### config.mk
export PLATFORM = ihp-sg13g2
export DESIGN_NAME = xinitial_symbol_buffer
export DESIGN_NICKNAME = d
export VERILOG_FILES = /design/src/rtl/xinitial_symbol_buffer_pkg.sv /design/src/rtl/xinitial_symbol_buffer_sync_fifo_fwft.sv /design/src/rtl/xinitial_symbol_buffer.sv
export SDC_FILE = /design/constraint.sdc
export NUM_CORES = 1
export LEC_CHECK = 0
export ABC_CLOCK_PERIOD_IN_PS = 1800
export BUFFER_PORTS_ARGS = -buffer_cell sg13g2_buf_4
export CORE_UTILIZATION = 26
export DETAILED_ROUTE_END_ITERATION = 7
export PLACE_DENSITY = 0.52
export SETUP_SLACK_MARGIN = 0.3
export SLEW_MARGIN = 40
export SYNTH_ARGS = -nofsm -noshare
export SYNTH_HDL_FRONTEND = slang
export SYNTH_SLANG_ARGS = --single-unit
### constraint.sdc
create_clock -name clk -period 1.8 [get_ports clk]
set_input_delay 0.36 -clock clk [delete_from_list [all_inputs] [get_ports clk]]
set_output_delay 0.36 -clock clk [all_outputs]
set_load 0.05 [all_outputs]
### src/rtl/xinitial_symbol_buffer_pkg.sv
// Detector constants package.
// Holds the default lane/alphabet/symbol geometry shared by the detector
// stages, plus the index-to-bipolar-symbol mapping used wherever argmax
// indices are turned into signed symbol values.
package xinitial_symbol_buffer_pkg;

  localparam int unsigned DEF_J      = 14;
  localparam int unsigned DEF_A      = 2;
  localparam int unsigned DEF_AWIDTH = $clog2(DEF_A) + 1;
  localparam int unsigned DEF_SWIDTH = 8;

  // Clamp the index into 0..alpha-1, then map onto the odd bipolar grid
  // -(alpha-1), -(alpha-3), ..., +(alpha-1).
  function automatic int sym_of_idx(input int unsigned idx, input int unsigned alpha);
    int unsigned c;
    c = (idx >= alpha) ? alpha - 1 : idx;
    return 2 * int'(c) - int'(alpha) + 1;
  endfunction

endpackage

### src/rtl/xinitial_symbol_buffer_sync_fifo_fwft.sv
// Synchronous first-word-fall-through FIFO.
// Ports:
//   clk, rst    clock, asynchronous active-high reset
//   wr_en, din  write request and data; ignored when full unless rd_en
//               frees a slot in the same cycle
//   rd_en       pop the head entry; ignored when empty
//   dout        head entry, combinational from storage (zero when empty)
//   full, empty occupancy status
//   fill        current occupancy, 0..DEPTH
module sync_fifo_fwft #(
  parameter int unsigned WIDTH = 8,
  parameter int unsigned DEPTH = 16
) (
  input  logic                       clk,
  input  logic                       rst,
  input  logic                       wr_en,
  input  logic [WIDTH-1:0]           din,
  input  logic                       rd_en,
  output logic [WIDTH-1:0]           dout,
  output logic                       full,
  output logic                       empty,
  output logic [$clog2(DEPTH):0]     fill
);

  localparam int unsigned AW = $clog2(DEPTH);

  logic [WIDTH-1:0] mem [DEPTH];
  logic [AW:0]      wr_ptr;
  logic [AW:0]      rd_ptr;
  logic             wr_ok;
  logic             rd_ok;

  // Pointers carry one extra wrap bit so full and empty are distinguishable.
  assign empty = (wr_ptr == rd_ptr);
  assign full  = (wr_ptr[AW] != rd_ptr[AW]) && (wr_ptr[AW-1:0] == rd_ptr[AW-1:0]);
  assign fill  = wr_ptr - rd_ptr;

  assign rd_ok = rd_en && !empty;
  assign wr_ok = wr_en && (!full || rd_ok);

  assign dout = empty ? '0 : mem[rd_ptr[AW-1:0]];

  always_ff @(posedge clk) begin
    if (wr_ok) begin
      mem[wr_ptr[AW-1:0]] <= din;
    end
  end

  always_ff @(posedge clk or posedge rst) begin
    if (rst) begin
      wr_ptr <= '0;
      rd_ptr <= '0;
    end else begin
      if (wr_ok) wr_ptr <= wr_ptr + 1'b1;
      if (rd_ok) rd_ptr <= rd_ptr + 1'b1;
    end
  end

endmodule

### src/rtl/xinitial_symbol_buffer.sv
// x_initial symbol buffer.
// Registers each J-lane argmax index vector, maps every lane to a signed
// bipolar symbol, buffers the vectors in a FWFT FIFO and presents them as a
// ready/valid stream with tlast marking the final vector of each frame.
// Ports:
//   clk, rst          clock, asynchronous active-high reset
//   x_initial         J lane indices, lane j at [j*AWIDTH +: AWIDTH]
//   x_initial_tvalid  one-cycle qualifier, no backpressure
//   dout              J signed symbols, lane j at [j*SWIDTH +: SWIDTH]
//   dout_tvalid       FIFO non-empty
//   dout_tready       downstream accept
//   dout_tlast        last vector of a frame
//   overflow          sticky: a vector was dropped because the FIFO was full
//   range_err         sticky: a lane index was >= A
//   fill              FIFO occupancy
module xinitial_symbol_buffer
  import xinitial_symbol_buffer_pkg::*;
#(
  parameter int unsigned J         = DEF_J,
  parameter int unsigned A         = DEF_A,
  parameter int unsigned AWIDTH    = $clog2(A) + 1,
  parameter int unsigned SWIDTH    = DEF_SWIDTH,
  parameter int unsigned DEPTH     = 16,
  parameter int unsigned FRAME_LEN = 7
) (
  input  logic                    clk,
  input  logic                    rst,
  input  logic [J*AWIDTH-1:0]     x_initial,
  input  logic                    x_initial_tvalid,
  output logic [J*SWIDTH-1:0]     dout,
  output logic                    dout_tvalid,
  input  logic                    dout_tready,
  output logic                    dout_tlast,
  output logic                    overflow,
  output logic                    range_err,
  output logic [$clog2(DEPTH):0]  fill
);

  localparam int unsigned FW = (FRAME_LEN > 1) ? $clog2(FRAME_LEN) : 1;
  localparam int unsigned DW = J * SWIDTH;

  logic [DW-1:0]  sym_c;
  logic [J-1:0]   lane_bad;
  logic [DW-1:0]  s1_data;
  logic           s1_valid;
  logic [FW-1:0]  frame_cnt;
  logic           frame_last;
  logic           fifo_full;
  logic           fifo_empty;
  logic           fifo_rd;
  logic           accept;
  logic [DW:0]    fifo_din;
  logic [DW:0]    fifo_dout;

  always_comb begin
    sym_c    = '0;
    lane_bad = '0;
    for (int unsigned j = 0; j < J; j++) begin
      sym_c[j*SWIDTH +: SWIDTH] = SWIDTH'(sym_of_idx(32'(x_initial[j*AWIDTH +: AWIDTH]), A));
      lane_bad[j]               = 32'(x_initial[j*AWIDTH +: AWIDTH]) >= A;
    end
  end

  // Stage 1: map register. Data only loads on a valid input so the
  // registered vector is a clean snapshot of the accepted argmax output.
  always_ff @(posedge clk or posedge rst) begin
    if (rst) begin
      s1_data   <= '0;
      s1_valid  <= 1'b0;
      range_err <= 1'b0;
    end else begin
      s1_valid <= x_initial_tvalid;
      if (x_initial_tvalid) begin
        s1_data <= sym_c;
        if (|lane_bad) range_err <= 1'b1;
      end
    end
  end

  // A full FIFO still accepts the vector when the head is read in the same
  // cycle; only a genuine drop raises overflow and stalls the frame count.
  assign fifo_rd    = dout_tvalid && dout_tready;
  assign accept     = s1_valid && (!fifo_full || fifo_rd);
  assign frame_last = (frame_cnt == FW'(FRAME_LEN - 1));
  assign fifo_din   = {frame_last, s1_data};

  always_ff @(posedge clk or posedge rst) begin
    if (rst) begin
      frame_cnt <= '0;
      overflow  <= 1'b0;
    end else begin
      if (accept) begin
        frame_cnt <= frame_last ? '0 : frame_cnt + 1'b1;
      end else if (s1_valid) begin
        overflow <= 1'b1;
      end
    end
  end

  sync_fifo_fwft #(
    .WIDTH (DW + 1),
    .DEPTH (DEPTH)
  ) u_fifo (
    .clk   (clk),
    .rst   (rst),
    .wr_en (s1_valid),
    .din   (fifo_din),
    .rd_en (fifo_rd),
    .dout  (fifo_dout),
    .full  (fifo_full),
    .empty (fifo_empty),
    .fill  (fill)
  );

  assign dout_tvalid = !fifo_empty;
  assign dout        = fifo_dout[DW-1:0];
  assign dout_tlast  = fifo_dout[DW];

endmodule

# --- After elaboration in Yosys (flattened, before gate mapping) ---
# Memories as Yosys holds them, arrays and structs flattened.
# Cells that the tools add are included.
# Widths: inputs -> output; s select.
totals:
  ff_bits: 128
  ramBits: 1808
  mem_count: 1
memory_table:
  columns: ["memory", "words", "word_bits", "read_ports", "rd_clocked_by_memory_dff", "wr", "line", "source"]
  rows:
  - ["u_fifo.mem", 16, 113, 1, 0, 1, "xinitial_symbol_buffer_sync_fifo_fwft.sv:27", "logic [WIDTH-1:0] mem [DEPTH];"]
classes:
  n_addsub: 32
  n_lt_le_gt_ge: 14
  eq_ne: 4
  n_mux: 18
  bitwise: 1
  n_reduce_logical: 12
op_table:
  columns: ["cell", "n"]
  rows:
  - ["$mux 113", 1]
  - ["$add 4x2->5 const B", 14]
  - ["$sub 3x2->4 const B", 14]
  - ["$ge 2x2->1 const B", 14]
  - ["$mux 2", 14]
  - ["$reduce_or 14->1", 1]
  - ["$add 5x1->5 const B", 2]
  - ["$eq 5x5->1", 1]
  - ["$logic_and 1x1->1", 5]
  - ["$sub 5x5->5", 1]
  - ["$eq 4x4->1", 1]
  - ["$reduce_and 2->1", 2]
  - ["$add 3x1->3 const B", 1]
  - ["$eq 3x3->1 const B", 1]
  - ["$mux 3", 1]
  - ["$logic_not 1->1", 2]
  - ["$logic_or 1x1->1", 2]
  - ["$mux 1", 2]
  - ["$ne 1x1->1", 1]
  - ["$not 1->1", 1]

# --- Longest topological paths before layout ---
# Gate-level depths: netlist of the first run.
depth:
  depth_word: 8
  ltp_mapped: 10
  mapped_depth_nobuf: 5

# --- Cells and area by module ---
# A second synthesis of the first run with hierarchy kept.
hier_totals:
  cells_unflattened: 5426
  hier_area_um2: 156649.8
modules_own_cells:
  columns: ["mod", "instances", "cells_per_inst", "area_per_inst_um2", "seq_area_each_um2"]
  rows:
  - ["sync_fifo_fwft", 1, 5345, 154938.9, 89061.6]
  - ["xinitial_symbol_buffer", 1, 81, 1710.9, 1028.8]

# --- Least setup slack after synthesis of the first run ---
# Ideal clock, no wire load.
synth_timing:
  path_kind: "register to output"
  from: "reg u_fifo.rd_ptr[2]"
  to: "out dout[12]"
  arrival_ns: 2.179
  t_required_ns: 1.440
  setup_slack_ns: -0.739
  path_stages_with_launch: 9
  n_path_buf: 4
  cell_sequence: "dfrbpq_1 > buf_8 > buf_2 > buf_1 > mux4_1 > nand2b_1 > o21ai_1 > nor4_1 > buf_1"
synth_via:
  elab_chain_len: 2
  word_cells_on_any_way: 3
synth_lines:
  columns: ["element", "line", "source"]
  rows:
  - ["from (decl)", "xinitial_symbol_buffer_sync_fifo_fwft.sv:29", "logic [AW:0] rd_ptr;"]
  - ["from (signal assigned)", "xinitial_symbol_buffer_sync_fifo_fwft.sv:55", "if (rd_ok) rd_ptr <= rd_ptr + 1'b1;"]
  - ["$mem_v2 16x113 / $eq 5x5->1 (equally long branches)", null, null]
  - ["$mux 113 *", "xinitial_symbol_buffer_sync_fifo_fwft.sv:41", "assign dout = empty ? '0 : mem[rd_ptr[AW-1:0]];"]
  - ["to (decl)", "xinitial_symbol_buffer.sv:30", "output logic [J*SWIDTH-1:0] dout,"]
# Mark *: on every way between the ends. The rest lies on a longest branch, timed or not.

# --- Worst setup path in the final report of the first run ---
layout_timing:
  from: "reg u_fifo.rd_ptr[1]"
  to: "out dout[110]"
# Same word-level chain as after synthesis.

==> flow_metrics.env, run 1 <==
export IMPL_run_status="complete, but fails checks"
export IMPL_violations="negative setup slack"
export IMPL_slowest_stage="dfrbpq_2"
export IMPL_ctsHtreeMaxLevel=3
export IMPL_yosys_warnings=1
export IMPL_routedWlPerCell_um=35.6
export IMPL_fp_row_count=82
export IMPL_path_clk_slew_ns=0.03
export IMPL_die_x_um=348
export IMPL_path_class="reg -> out"
export IMPL_via_per_inst=5.61
export IMPL_skew_ns=0.00769
export IMPL_globalRouteTotalUtil_pct=6.01
export IMPL_hold_class="reg -> reg"
export IMPL_clkSinkCount=287
export IMPL_first_pass_iters=4
export IMPL_yosysMostFrequentCell="dfrbpq_1"
export IMPL_post_dp_cell_area_um2=29500
export IMPL_fmax_mhz=519
export IMPL_finalCriticalPeriod_ns=1.93
export IMPL_yosys_area_top_type="dfrbpq_1"
export IMPL_cp_num_buf_inv=6
export IMPL_numCtsBuffers=45
export IMPL_dpl_hpwl_um=41000
export IMPL_nWellTaps=0
export IMPL_avgSynthCellArea_um2=25.3
export IMPL_drt_iter0_drc=366
export IMPL_grt_max_degree=9
export IMPL_netlist_area_leader_share_pct=55.0
export IMPL_grtUsagemetal3_pct=9.65
export IMPL_critPathMaxFanout=8
export IMPL_num_antenna_cells=0
export IMPL_io_buffers=152
export IMPL_crit_path_frequent_cell="buf_16"
export IMPL_core_area_um2=97000
export IMPL_grt_pass1_vias=9751
export IMPL_crit_family="buffers and inverters"
export IMPL_arrival_ns=1.57
export IMPL_clk_latency_ns=0.27
export IMPL_cts_tree="done"
export IMPL_rsz0062_at_grt="yes"
export IMPL_hold_buffers=0
export IMPL_use_metal4_pct=0
export IMPL_drtAntennaViolNets=0
export IMPL_final_max_slew_viol_count=0
export IMPL_design_portCount=153
export IMPL_final_area_um2=38500
export IMPL_netlist_top_cells_count="287 x dfrbpq_1, 274 x mux2_1, 123 x buf_1, 68 x mux4_1, 32 x a21oi_1"
export IMPL_chipHeight_um=348
export IMPL_tightestPinTransition_ns=0.357
export IMPL_synthCells=1009
export IMPL_setup_viol=105
export IMPL_busiest_layer="Metal2"
export IMPL_synth_area_top_cells="dfrbpq_1 55%, mux2_1 19%, mux4_1 10%"
export IMPL_initial_core_util_pct=26.3
export IMPL_wl_um=57600
export IMPL_synth_area_um2=25500
export IMPL_grt_pass1_wl_um=81600
export IMPL_finalHoldViolations=0
export IMPL_fp_dieArea_um2=121000
export IMPL_drc=0
export IMPL_antenna_found_initial=0
export IMPL_overflow=0
export IMPL_vias=9060
export IMPL_ys_ff_latch=287
export IMPL_start_kind="flip-flop"
export IMPL_use_metal2_pct=14.9
export IMPL_post_route_period_util_pct=107
export IMPL_cts_root_buf="buf_16"
export IMPL_fin_tns_setup_ns=-6.01
export IMPL_path_cells="buf_16 -> buf_16 -> buf_8 -> buf_16 -> mux4_1 -> mux4_1 -> nor2b_2 -> buf_2 -> buf_8"
export IMPL_relSlewSlack_pct=85.8
export IMPL_synth_cell_types=30
export IMPL_maxCapViolCount=0
export IMPL_area_delta_synth_final_pct=50.7
export IMPL_drive_above_1_share_pct=30.1
export IMPL_synth_top_flop_cell="dfrbpq_1"
export IMPL_nets=1645
export IMPL_setup_ws_ns=-0.127
export IMPL_drv_fanout=0
export IMPL_seq_area_frac_synth_pct=55.0
export IMPL_gp_congestion=0.479
export IMPL_clk_path_buf_depth=3
export IMPL_max_stage_delay_ns=0.20
export IMPL_cp_end_kind="primary output"
export IMPL_cp_required_ns=1.44
## per-layer routing
layer | vias up | wire (um)
Metal5 | - | 0
Metal4 | 0 | 477
Metal3 | 62 | 25100
Metal2 | 4167 | 32000
Metal1 | 4831 | -
## per-stage QoR
step	hold WS [ns]	cells	worst slack (ns)	utilization [%]
final	0.287	1616	-0.127	39.7
after global routing	0.279	1616	-0.243	39.7
after CTS	0.271	1562	-0.125	36.8
after detailed placement	0.285	1406	-0.0932	30.5
after global placement	0.282	1406	-0.0720	30.5
after floorplan	0.282	1264	-0.000528	-
## worst reg2reg max path: stages (launching register included)
cell	delay, ns
dfrbpq_2	0.20
xnor2_1	0.13
buf_1	0.10
nand4_1	0.08
buf_2	0.11
buf_2	0.08
buf_8	0.07
nor3_2	0.16
buf_2	0.14
or3_1	0.13
buf_8	0.10
buf_16	0.08
mux2_1	0.16
## cell families after synthesis
| kind of cell | Yosys count | synth area share (%) |
|---|---|---|
| AOI/OAI and AO/OA | 61 | 2.36 |
| xor gates and xnor gates | 19 | 1.08 |
| buffers and inverters | 180 | 7.55 |
| DFF | 287 | 55.0 |
| muxes | 342 | 29.6 |
| other | 1 | 0.0284 |
| and+or+nand+nor | 119 | 4.35 |
## sequential cells by signal, indices dropped and copies added (netlist names)
signal and cells:
frame_cnt 3, s1_valid 1, s1_data 15, overflow 1, u_fifo.rd_ptr 5, u_fifo.mem 256, range_err 1, u_fifo.wr_ptr 5
## cell usage in the layout (no fill, tap or decap), drive strengths merged, types with 10 or more instances in the layout
master,n
mux4,68
nand2b,10
mux2,274
nor3,14
nor2b,18
nand2,10
dfrbpq,287
o21ai,10
nor2,31
tiehi,256
xnor2,12
a21oi,32
a22oi,12
nor4,13
buf,523
## cell type report
| type | count | area (um2) |
|---|---|---|
| tie | 256 | 1860 |
| clock buffer | 49 | 2220 |
| multi-input combinational | 541 | 9930 |
| fill | 5576 | 58500 |
| timing repair buffer | 474 | 10300 |
| sequential | 287 | 14100 |
| clock inverter | 1 | 5.44 |
| inverter | 8 | 63.5 |
## repair_timing
action / 4_1_cts / 5_1_grt
setup endpoints to repair: 375 / 376
setup buffers: 106 / 54
pin swaps: 53 / 33
resized for setup: 300 / 197
## path summary, 6_finish.rpt
path                                  startpoint           endpoint  slack (ns)  cells past startpoint
min in group asynchronous                    rst   u_fifo.wr_ptr[0]        0.55                      2
worst min-delay path                   range_err          range_err        0.29                      1
worst max-delay path            u_fifo.rd_ptr[1]          dout[110]       -0.13                      9
worst max register to register  u_fifo.rd_ptr[0]  u_fifo.mem[9][63]        0.14                     12
worst min register to register         range_err          range_err        0.29                      1
max in group asynchronous                    rst   u_fifo.rd_ptr[4]        0.98                      3
Power of run 1 is not shown: default switching activity piles up to over one toggle a cycle in this logic, so the estimate is an artifact.
==> run 2, diff against run 1 <==
--- a/config.mk
+++ b/config.mk
@@ -5,11 +5,12 @@
 export SDC_FILE = /design/constraint.sdc
 export NUM_CORES = 1
 export LEC_CHECK = 0
-export ABC_CLOCK_PERIOD_IN_PS = 1800
+export ABC_CLOCK_PERIOD_IN_PS = 1700
 export BUFFER_PORTS_ARGS = -buffer_cell sg13g2_buf_4
 export CORE_UTILIZATION = 26
+export CTS_BUF_LIST = sg13g2_buf_8
 export DETAILED_ROUTE_END_ITERATION = 7
-export PLACE_DENSITY = 0.52
+export PLACE_DENSITY = 0.53
 export SETUP_SLACK_MARGIN = 0.3
 export SLEW_MARGIN = 40
 export SYNTH_ARGS = -nofsm -noshare
==> constraint.sdc (replaced) <==
create_clock -name clk -period 1.7 [get_ports clk]
set_input_delay 0.34 -clock clk [delete_from_list [all_inputs] [get_ports clk]]
set_output_delay 0.34 -clock clk [all_outputs]
set_load 0.05 [all_outputs]
==> run 2 against run 1 <==
Die area is the same. The flow still finishes with violations (negative setup slack). Hold slack got worse by 0.0049 ns. Flip-flop and latch count unchanged. Clock skew rose by 0.0067 ns. Count of clock-buffer cells in the layout increased by 1. Largest cell class unchanged. Register-to-register slack lost 0.07 ns. Via count shrank 2.0%. First-iteration DRC count is 18% lower.
==> flow_metrics.env, run 2 (synthesized netlist as in run 1, its figures left out) <==
export IMPL_cp_num_buf_inv=4
export IMPL_setup_ws_ns=-0.223
export IMPL_vias=8883
export IMPL_hold_class="in -> reg"
export IMPL_run_status="complete, but fails checks"
export IMPL_area_delta_synth_final_pct=41.4
export IMPL_rsz0062_at_grt="yes"
export IMPL_path_clk_slew_ns=0.03
export IMPL_finalCriticalPeriod_ns=1.92
export IMPL_drv_fanout=0
export IMPL_grt_pass1_vias=9919
export IMPL_crit_family="buffers and inverters"
export IMPL_violations="negative setup slack"
export IMPL_dpl_hpwl_um=40100
export IMPL_place_worst_setup_slack_ns=-0.0254
export IMPL_globalRouteTotalUtil_pct=5.83
export IMPL_drive_above_1_share_pct=30.1
export IMPL_arrival_ns=1.58
export IMPL_io_buffers=152
export IMPL_nWellTaps=0
export IMPL_finalHoldViolations=0
export IMPL_layout_commonest_cell="dfrbpq_1"
export IMPL_initial_core_util_pct=26.3
export IMPL_fp_row_count=82
export IMPL_max_stage_delay_ns=0.22
export IMPL_crit_path_frequent_cell="buf_2"
export IMPL_slowest_stage="dfrbpq_2"
export IMPL_fp_dieArea_um2=121000
export IMPL_grt_pass1_wl_um=80200
export IMPL_hold_buffers=0
export IMPL_drtAntennaViolNets=0
export IMPL_grt_max_degree=9
export IMPL_skew_ns=0.0144
export IMPL_relSlewSlack_pct=86.7
export IMPL_via_per_inst=5.61
export IMPL_tightestPinTransition_ns=0.333
export IMPL_clkSinkCount=287
export IMPL_ctsHtreeMaxLevel=3
export IMPL_numCtsBuffers=46
export IMPL_routedWlPerCell_um=35.3
export IMPL_core_area_um2=97000
export IMPL_cp_end_kind="primary output"
export IMPL_clk_path_buf_depth=3
export IMPL_design_portCount=153
export IMPL_num_antenna_cells=0
export IMPL_final_cell_mix="282 x dfrbpq_1, 273 x mux2_1, 256 x tiehi"
export IMPL_drt_iter0_drc=301
export IMPL_clk_latency_ns=0.30
export IMPL_chipHeight_um=348
export IMPL_start_kind="flip-flop"
export IMPL_path_cells="buf_16 -> buf_2 -> mux4_1 -> and2_1 -> a21oi_1 -> a21o_2 -> a21oi_2 -> buf_2 -> buf_8"
export IMPL_maxCapViolCount=0
export IMPL_final_max_slew_viol_count=0
export IMPL_fmax_mhz=520
export IMPL_gp_congestion=0.535
export IMPL_n_fill_cell=5748
export IMPL_post_route_period_util_pct=113
export IMPL_cts_root_buf="buf_8"
export IMPL_die_x_um=348
export IMPL_cp_required_ns=1.36
export IMPL_largest_reg_flops=256
export IMPL_first_pass_iters=4
export IMPL_drc=0
export IMPL_nets=1612
export IMPL_setup_viol=116
export IMPL_wl_um=55900
export IMPL_path_class="reg -> out"
export IMPL_critPathMaxFanout=7
export IMPL_overflow=0
export IMPL_cts_tree="done"
export IMPL_antenna_found_initial=0
run 2: path summary, 6_finish.rpt:
kind / start / end / slack, ns / cells past startpoint
worst min register to register: overflow / overflow / 0.29 / 1
max in group asynchronous: rst / s1_data[63] / 0.91 / 3
worst max-delay path: u_fifo.rd_ptr[1] / dout[93] / -0.22 / 9
min in group asynchronous: rst / s1_data[71] / 0.46 / 2
worst min-delay path: x_initial[22] / s1_data[90] / 0.28 / 3
worst max register to register: u_fifo.rd_ptr[0] / u_fifo.wr_ptr[2] / 0.07 / 13
run 2: tightest hold or removal path, delay by kind of cell:
kind | cells | cell delay (ns)
muxes | 1 | 0.10
and+or+nand+nor | 1 | 0.03
buffers and inverters | 1 | 0.06
run 2: final cells by class:
class	instances	area (um2)	area share (%)
clock buffer	50	1180	3.26
clock inverter	2	16.3	0.0452
inverter	8	45.4	0.126
multi-input combinational	541	9960	27.6
sequential	287	14100	38.9
tie	256	1860	5.14
timing repair buffer	440	9010	24.9
run 2: per-layer routing:
metal	wire length, um	GRT usage (%)
Metal5	0	0
Metal4	450	0.0659
Metal3	25500	9.83
Metal2	29900	13.8
run 2: what timing repair did:
action                                  4_1_cts  5_1_grt
endpoints found under the setup margin      377      385
pin swaps                                    46       21
gates resized for setup                     292       95
setup buffers                                96       22
run 2: through the flow:
step	area, um2	hold slack (ns)	std cells	TNS, ns	utilization (%)
2_1_floorplan	29000	0.282	1264	-1.25	-
3_3_place_gp	29900	0.279	1414	-0.0930	30.8
3_5_place_dp	29900	0.286	1414	-0.533	30.8
4_1_cts	34900	0.240	1562	-23.18	35.9
5_1_grt	36100	0.240	1584	-34.92	37.3
6_report	36100	0.283	1584	-18.04	37.3
Power of run 2 is left out for the same reason.
==> run 3, diff against run 2 <==
--- a/config.mk
+++ b/config.mk
@@ -7,9 +7,11 @@
 export LEC_CHECK = 0
 export ABC_CLOCK_PERIOD_IN_PS = 1700
 export BUFFER_PORTS_ARGS = -buffer_cell sg13g2_buf_4
+export CORE_ASPECT_RATIO = 1.5
 export CORE_UTILIZATION = 26
 export CTS_BUF_LIST = sg13g2_buf_8
 export DETAILED_ROUTE_END_ITERATION = 7
+export MAX_ROUTING_LAYER = Metal4
 export PLACE_DENSITY = 0.53
 export SETUP_SLACK_MARGIN = 0.3
 export SLEW_MARGIN = 40
==> run 3 against run 2 <==
The flow still finishes with violations (negative setup slack). Count of clock-buffer cells in the layout fell by 1. Clock skew barely moved. Sequential share of layout area barely moved. Routed wire length fell by 0.25%. Highest routed layer unchanged. Flip-flop and latch count did not move. Core utilization fell by 0.17 points. Hold slack got worse by 0.030 ns. Cell area barely moved. Critical path depth fell by 1.
==> flow_metrics.env, run 3 (synthesized netlist as in run 1, its figures left out) <==
export IMPL_run_status="complete, but fails checks"
export IMPL_violations="negative setup slack"
export IMPL_grt_pass1_wl_um=80800
export IMPL_drv_fanout=0
export IMPL_worstReg2RegStart="u_fifo.rd_ptr[1]"
export IMPL_start_kind="flip-flop"
export IMPL_cp_end_kind="primary output"
export IMPL_io_buffers=152
export IMPL_multi_input_area_um2=9970
export IMPL_die_x_um=291
export IMPL_nets=1632
export IMPL_core_area_um2=97500
export IMPL_area_delta_synth_final_pct=41.5
export IMPL_layout_commonest_cell="dfrbpq_1"
export IMPL_clk_latency_ns=0.32
export IMPL_place_worst_setup_slack_ns=-0.127
export IMPL_via_per_inst=5.61
export IMPL_dpl_hpwl_um=40600
export IMPL_drtAntennaViolNets=0
export IMPL_clk_path_buf_depth=3
export IMPL_hold_class="in -> reg"
export IMPL_r2r_end="u_fifo.mem[1][50]"
export IMPL_setup_viol=116
export IMPL_grt_pass1_vias=9984
export IMPL_drive_above_1_share_pct=30.3
export IMPL_cts_tree="done"
export IMPL_regArea_um2=14100
export IMPL_design_portCount=153
export IMPL_rsz0062_at_grt="yes"
export IMPL_maxCapViolCount=0
export IMPL_numCtsBuffers=46
export IMPL_grt_max_degree=9
export IMPL_largest_reg_flops=256
export IMPL_drt_iter0_drc=360
export IMPL_ctsHtreeMaxLevel=3
export IMPL_routedWlPerCell_um=34.8
export IMPL_num_antenna_cells=0
export IMPL_finalHoldViolations=0
export IMPL_n_fill_cell=5846
export IMPL_hold_buffers=0
export IMPL_hold_path_end="s1_data[87]"
export IMPL_antenna_found_initial=0
export IMPL_vias=9003
export IMPL_finalCriticalPeriod_ns=1.92
export IMPL_critPathMaxFanout=7
export IMPL_first_pass_iters=4
export IMPL_overflow=0
export IMPL_post_route_period_util_pct=113
export IMPL_drc=0
export IMPL_cp_required_ns=1.36
export IMPL_path_class="reg -> out"
export IMPL_gp_congestion=0.672
export IMPL_hold_start="x_initial_tvalid"
export IMPL_globalRouteTotalUtil_pct=8.16
export IMPL_final_cell_mix="282 x dfrbpq_1, 273 x mux2_1, 256 x tiehi"
export IMPL_fp_dieArea_um2=122000
export IMPL_fmax_mhz=520
export IMPL_setup_ws_ns=-0.224
export IMPL_worst_r2r_path_depth=9
export IMPL_final_max_slew_viol_count=0
export IMPL_wl_um=55700
export IMPL_initial_core_util_pct=26.2
export IMPL_clkSinkCount=287
export IMPL_tightestPinTransition_ns=0.436
export IMPL_fp_row_count=101
export IMPL_arrival_ns=1.58
export IMPL_cts_root_buf="buf_8"
export IMPL_hold_depth=2
export IMPL_nWellTaps=0
export IMPL_path_clk_slew_ns=0.03
export IMPL_skew_ns=0.0141
export IMPL_ff2ff_setup_slack_ns=0.03
export IMPL_relSlewSlack_pct=82.6
export IMPL_chipHeight_um=419
## run 3: worst max-delay path by stage
stage | cells past startpoint | from | slack, ns | end
after floorplan | 7 | u_fifo.rd_ptr[0] | -0.08 | dout[12]
after detailed placement | 7 | u_fifo.rd_ptr[2] | -0.13 | u_fifo.mem[3][63]
after global routing | 9 | u_fifo.rd_ptr[1] | -0.41 | dout[78]
after CTS | 9 | u_fifo.rd_ptr[2] | -0.26 | dout[78]
after global placement | 7 | u_fifo.rd_ptr[2] | -0.08 | u_fifo.mem[3][87]
final | 8 | u_fifo.rd_ptr[1] | -0.22 | dout[21]
## run 3: metal layers
layer	GRT usage [%]	vias to the layer above	wire length, um
Metal1	-	4804	-
Metal2	14.7	4114	30400
Metal3	9.36	85	24100
Metal4	0.139	0	1240
Metal5	-	-	0
## run 3: timing repair
item / in CTS / in global routing
gates resized for setup: 244 / 146
pin swaps: 42 / 38
setup buffers: 78 / 51
setup endpoints to repair: 377 / 386
## run 3: cell type report
cell class,count,area share (%)
clock inverter,3,0.0853
multi-input combinational,541,27.6
clock buffer,49,3.20
timing repair buffer,460,25.0
tie,256,5.14
inverter,8,0.141
sequential,287,38.9
## run 3: worst max-delay path, stage by stage, from the launching register on
cell	delay, ns
dfrbpq_2	0.24
buf_16	0.11
buf_1	0.08
mux4_1	0.19
and2_1	0.10
a21oi_1	0.04
a21o_2	0.17
a21oi_2	0.16
buf_4	0.18
## run 3: stage by stage
step	setup TNS, ns	instances	hold WS [ns]	area, um2	util (%)
2_1_floorplan	-1.25	1264	0.282	29000	-
3_3_place_gp	-1.33	1423	0.280	29900	30.7
3_5_place_dp	-2.19	1423	0.279	29900	30.7
4_1_cts	-24.47	1553	0.220	34200	35.1
5_1_grt	-50.83	1604	0.201	36200	37.1
6_report	-19.59	1604	0.252	36200	37.1
Power of run 3 is left out for the same reason.
